==> config.mk <==
export PLATFORM = asap7
export DESIGN_NAME = cfg_count_stat_mc
export DESIGN_NICKNAME = d
export VERILOG_FILES = /design/src/rtl/cfg_count_stat_mc.sv
export SDC_FILE = /design/constraint.sdc
export NUM_CORES = 1
export LEC_CHECK = 0
export BUFFER_PORTS_ARGS = -buffer_cell BUFx4_ASAP7_75t_R
export CAP_MARGIN = 20
export CORE_UTILIZATION = 40
export CORNER = WC
export DETAILED_ROUTE_END_ITERATION = 12
export SLEW_MARGIN = 20
export SYNTH_ARGS = -nofsm -noshare
export SYNTH_HDL_FRONTEND = slang
export SYNTH_SLANG_ARGS = --single-unit
==> constraint.sdc <==
# times in ps, capacitances in fF
create_clock -name clk -period 530 [get_ports clk]
set_input_delay 159 -clock clk [delete_from_list [all_inputs] [get_ports clk]]
set_output_delay 159 -clock clk [all_outputs]
set_load 1 [all_outputs]
==> src/rtl/cfg_count_stat_mc.sv <==
// Multi-channel statistics counter bank: per-channel edge/level event counting with
// saturate-or-wrap overflow, sticky overflow flags, read-clear or sticky read, and global clear.
module cfg_count_stat_mc #(
  parameter int NUM_CH    = 4,
  parameter int CNT_WIDTH = 32,
  parameter bit SAT_EN    = 1'b1,
  localparam int AW       = (NUM_CH > 1) ? $clog2(NUM_CH) : 1
) (
  input  logic                 clk,
  input  logic                 rst,
  input  logic                 rd_count_mode,
  input  logic [NUM_CH-1:0]    sample_mode,
  input  logic                 clr_all,
  input  logic [NUM_CH-1:0]    data_in,
  input  logic [NUM_CH-1:0]    data_in_vld,
  input  logic                 rd,
  input  logic [AW-1:0]        rd_addr,
  output logic [CNT_WIDTH-1:0] rd_data,
  output logic                 rd_ovf,
  output logic                 rd_ack
);

  logic [CNT_WIDTH-1:0] cnt [NUM_CH];
  logic [CNT_WIDTH-1:0] nxt [NUM_CH];
  logic [NUM_CH-1:0]    ovf;
  logic [NUM_CH-1:0]    prev;
  logic [NUM_CH-1:0]    inc;
  logic [NUM_CH-1:0]    ovf_set;
  logic [NUM_CH-1:0]    rd_clr;

  logic                 rd_hit;
  logic [CNT_WIDTH-1:0] sel_data;
  logic                 sel_ovf;

  // NOTE: every always_comb output gets a default first so no path leaves it unassigned (no latch).
  always_comb begin
    inc      = '0;
    ovf_set  = '0;
    rd_clr   = '0;
    rd_hit   = 1'b0;
    sel_data = '0;
    sel_ovf  = 1'b0;
    for (int i = 0; i < NUM_CH; i++) begin
      nxt[i] = cnt[i];
      if (data_in_vld[i]) begin
        inc[i] = sample_mode[i] ? data_in[i] : (data_in[i] & ~prev[i]);
      end
      ovf_set[i] = inc[i] && (cnt[i] == {CNT_WIDTH{1'b1}});
      if (!(ovf_set[i] && SAT_EN)) begin
        nxt[i] = cnt[i] + CNT_WIDTH'(inc[i]);
      end
      // The read reports the post-increment value so a same-cycle event is never lost.
      if (rd && (rd_addr == AW'(i))) begin
        rd_hit    = 1'b1;
        sel_data  = nxt[i];
        sel_ovf   = ovf[i] | ovf_set[i];
        rd_clr[i] = ~rd_count_mode;
      end
    end
  end

  // NOTE: sequential state uses non-blocking assignments so every register samples pre-edge values.
  always_ff @(posedge clk) begin
    if (rst) begin
      // NOTE: the counter array is small register state (not RAM), so it is cleared in a reset loop.
      for (int i = 0; i < NUM_CH; i++) begin
        cnt[i] <= '0;
      end
      ovf     <= '0;
      prev    <= '0;
      rd_data <= '0;
      rd_ovf  <= 1'b0;
      rd_ack  <= 1'b0;
    end else begin
      for (int i = 0; i < NUM_CH; i++) begin
        if (data_in_vld[i]) begin
          prev[i] <= data_in[i];
        end
        if (clr_all || rd_clr[i]) begin
          cnt[i] <= '0;
          ovf[i] <= 1'b0;
        end else begin
          cnt[i] <= nxt[i];
          ovf[i] <= ovf[i] | ovf_set[i];
        end
      end
      rd_ack <= rd;
      // Out-of-range addresses still acknowledge, returning zero.
      if (rd) begin
        rd_data <= rd_hit ? sel_data : '0;
        rd_ovf  <= rd_hit & sel_ovf;
      end
    end
  end

endmodule

-- Word level (Yosys, flattened, before mapping)
Memory sizes are Yosys's and may differ from the RTL's.
Index checks and enable logic that the tools add are counted.
- ROM bits: 0
- latch bits: 0
- word-level logic and storage cells: 125
- flip-flop bits (word level): 42
- memories: 1
- memory bits (writable): 128
- input port bits: 19
- memories (name ; words ; width ; read ports ; clocked after Yosys merged registers in ; wr ports ; RTL line ; source):
    cnt ; 4 ; 32 ; 4 ; 0 ; 4 ; 23 ; logic [CNT_WIDTH-1:0] cnt [NUM_CH];
- bitwise gates (word level): 22
- multipliers: 0
- multiplexer cells: 63
- shift-type cells: 0
- equality and inequality tests: 7
- div/mod/pow operators: 0
- reduce and logical (&&, ||, !) cells: 17
- add/sub/neg operators: 4
- order comparisons: 0
- operator list (operator ; number):
    2-to-1 mux 32 bit ; 17
    adder 32 x 1 -> 32 bit ; 4
    equality test 32 bit (second input constant) ; 4
    2-to-1 mux 1 bit ; 46
    bitwise OR 1 bit ; 12
    logical AND 1 bit ; 8
    OR reduction 2 bit ; 4
    bitwise AND 1 bit ; 5
    inverter 1 bit ; 5
    equality test 2 bit (second input constant) ; 2
    logical OR 1 bit ; 4
    equality test 2 x 1 -> 1 bit (second input constant) ; 1
    logical NOT 2 bit ; 1

-- Depth between registers and ports, before layout
- word-level depth: 11
- mapped depth: 9
- mapped depth without buffers: 7

-- Worst setup path after synthesis
No wires, ideal clock.
- path kind: reg2reg
- start: memory cnt[2][2]
- end: register rd_data[21]
- library setup time: 29.9 ps
- stages on the path, launching flop included: 10
- arrival time: 561.0 ps
- period minus slack after synthesis: 590.9 ps
- slack: -60.9 ps
- data required time: 500.1 ps
- buffers on the path: 2
- path through: DFFHQNx1 -> OR4x2 -> OR5x1 -> BUFx6f -> OR3x1 -> BUFx6f -> OR4x1 -> OA21x2 -> OA33x2 -> AOI221x1
- RTL lines (item ; RTL line ; source):
    start, declared ; 23 ;
    end signal, assigned ; 90 ; rd_data <= rd_hit ? sel_data : '0;
    end, declared ; 18 ; output logic [CNT_WIDTH-1:0] rd_data,

==> run summary <==
Outcome: complete, but fails checks
Violations in the final reports: setup timing
Utilization after layout: 0.503
Post-Syn Area per Cell: 0.132 um^2
Number of warnings issued by yosys: 1
Final routed DRC violation total: 0
Fraction of the yosys area taken by sequential cells: 0.343
Source of the worst hold timing path: ovf[3]
Start-to-end type of the worst setup path: reg -> reg
Commonest non-fill, non-tap cell in the layout: BUFx2
Row Count: 70
Starting density of the core: 0.403
Router iterations before antenna repair: 4
Number of CTS-inserted buffers: 17
Instance count of the mapped netlist: 1091
Level count of the clock H-tree: 4
Proportion of layout cells with a drive suffix above 1: 0.514
Most used flip-flop cell after synthesis: DFFHQNx1
Vias per inst: 7.59
Number of register bits inferred by synthesis: 170
Crit path required time: 652 ps
Ports placed on the boundary: 53
Final net count: 1436
Fill cell count: 1821
Final slew viol count: 0
Largest voltage drop on the vdd net: 1.93 mV
Crit path time final: 554 ps
Maximum fanout count along the critical path: 6
Number of antenna repair diodes: 0
Cell count of the worst hold path: 1
Setup violation total in the final timing report: 25
CTS tree: built
Final antenna-violating net count: 0
Achievable Freq: 1810 MHz
Clock Skews: 10.6 ps
Setup repair after global routing missed its margin: true
Total Wirelength: 4080 um
Commonest cells after routing, fill and taps aside: 265 x BUFx2, 170 x DFFHQNx1, 108 x AND2x2, 76 x OA21x2, 75 x INVx1
Max_slew headroom: 0.364
Max clock buf depth: 2
Final worst slack: -23.6 ps
Post-route fraction of the period consumed by the critical path: 1.04
Via count of the first global-routing pass: 10500
Nature of the critical path endpoint: flop
CP arrival: 676 ps
Number of clock sinks seen by CTS: 170
Clk Tree Root Cell: BUFx4
Slew of the pin with the lowest slew margin: 203 ps
Worst setup path startpoint: cnt[3][6]
Maximum capacitance violations: 0
Post-synthesis cell type count: 40
Power density normalized to cell area: 3560 mW/mm^2
Die area: 441 um^2
Worst reg2reg path startpoint: cnt[3][6]
Proportion of synthesized flip-flops having asynchronous set or reset: 0
Mapped cell area: 144 um^2
Routed wire length per instance: 2.60 um
DRT iter0 DRCs: 253
Clock latency on the worst-skew pair: 133 ps
GP Congestion: 0.599
Input/output buffers: 52
Post-Synthesis Net Count: 1110
Worst Hold Margin: 77.9 ps
Via count: 11900
Pin count of the biggest net entering global routing: 26
Global-route wire length before repair: 5980 um
Die width: 21.0 um
Die Ht: 21.0 um
Final number of hold-violating endpoints: 0
Class of the tightest hold or removal check: reg -> reg
Static leakage power: 2.58 uW
Placeable Area: 358 um^2
Number of hold buffers added after cts: 0
Nature of the critical path startpoint: flop
Placed cell areas: 170 um^2
Clock-pin slew on the worst setup and hold paths: 26 ps
Global-route congestion overflow total: 0
Total non-filler cell area in the finished layout: 180 um^2
Area overhead of the layout relative to synthesis: 24.8%
DP Wirelength: 3200 um
Path depth of the worst reg2reg path: 9
Total global routing track utilization: 0.112
registers in the layout, indices dropped and copies added (netlist names):
signal and flops:
cnt 128, ovf 4, rd_ack 1, prev 4
rd_data 32, rd_ovf 1
critical path, stage by stage, from the launching register on:
cell      delay (ps)
DFFHQNx1          84
OR4x1             68
OR5x1             84
OR4x1             72
BUFx6f            39
BUFx6f            28
AO21x1            34
AND2x2            36
AO221x1           55
OA21x2            41
worst paths after layout:
| check | to | slack [ps] |
|---|---|---|
| max | rd_data[8] | -24 |
| min | ovf[3] | 78 |
| max reg2reg | rd_data[8] | -24 |
| min reg2reg | ovf[3] | 78 |
stage by stage:
step                std cells  TNS, ps  total power [uW]  setup WS [ps]
CTS                      1546     -197               642          -15.1
finish                   1567     -274               641          -23.6
detailed placement       1502    -1629               367          -64.6
global placement         1502    -1605               367          -63.2
floorplan                1091     -320               350          -41.9
global route             1567     -533               655          -28.6
cells in the mapped netlist (2+ instances only):
cell type / n / share of area
AO221x1: 17 / 0.017
NOR3x1: 14 / 0.016
OA21x2: 76 / 0.054
AND4x1: 14 / 0.0099
AOI22x1: 5 / 0.0051
AO211x2: 2 / 0.0032
AOI221x1: 10 / 0.014
INVx1: 76 / 0.023
OA31x2: 11 / 0.017
AO31x2: 2 / 0.0032
OR3x1: 62 / 0.038
AND2x2: 109 / 0.066
AO32x1: 12 / 0.0097
OR2x2: 23 / 0.014
AOI211x1: 5 / 0.0061
NAND3x1: 4 / 0.0044
OR5x1: 30 / 0.024
XOR2x2: 37 / 0.041
BUFx2: 51 / 0.026
OR4x1: 67 / 0.047
DFFHQNx1: 170 / 0.34
NOR2x1: 50 / 0.030
OR4x2: 2 / 0.0016
OAI21x1: 33 / 0.027
AO21x1: 41 / 0.025
NAND2x1: 35 / 0.021
XNOR2x2: 37 / 0.041
AOI21x1: 22 / 0.018
OR2x4: 2 / 0.0016
OA33x2: 2 / 0.0020
AND5x1: 4 / 0.0032
OA211x2: 16 / 0.013
AO222x2: 2 / 0.0024
AND3x1: 39 / 0.024
BUFx6f: 4 / 0.0040
final cells by class:
cell class	count	area [um^2]	area share
sequential	170	49.6	0.275
clock inverter	2	0.175	0.000971
clock buffer	27	5.50	0.0305
tap	140	4.08	0.0227
timing repair buffer	365	29.8	0.165
inverter	76	3.34	0.0185
multi-input combinational	787	87.7	0.487
power breakdown:
group	internal (uW)	switching, uW
combinational	23.0	26.8
sequential	303	1.82
clock	170	113
total	496	142
routing by layer:
layer  track usage  vias to the layer above  routed length, um
M7               0                        -                  0
M6               0                        0                  0
M5          0.0214                        0                 60
M4          0.0343                       54                409
M3           0.225                      686               1990
M2           0.264                     6577               1620
M1               -                     4575                  -
cells by family (layout without fill, tap and decap cells):
family | count (synthesis) | after routing | share of synthesized area
AND/OR/NAND/NOR | 457 | 457 | 0.304
buffers and inverters | 134 | 470 | 0.0550
XOR/XNOR | 74 | 74 | 0.0822
flip-flops | 170 | 170 | 0.343
AO/OA/AOI/OAI | 256 | 256 | 0.216
timing repair:
action	in CTS	in global routing
endpoints found under the hold margin	0	0
pin swaps	39	46
resized for setup	20	17
cloned	0	1
setup endpoints to repair	24	36
setup buffers	15	21
Note: power is estimated with default switching activity, not from simulation.
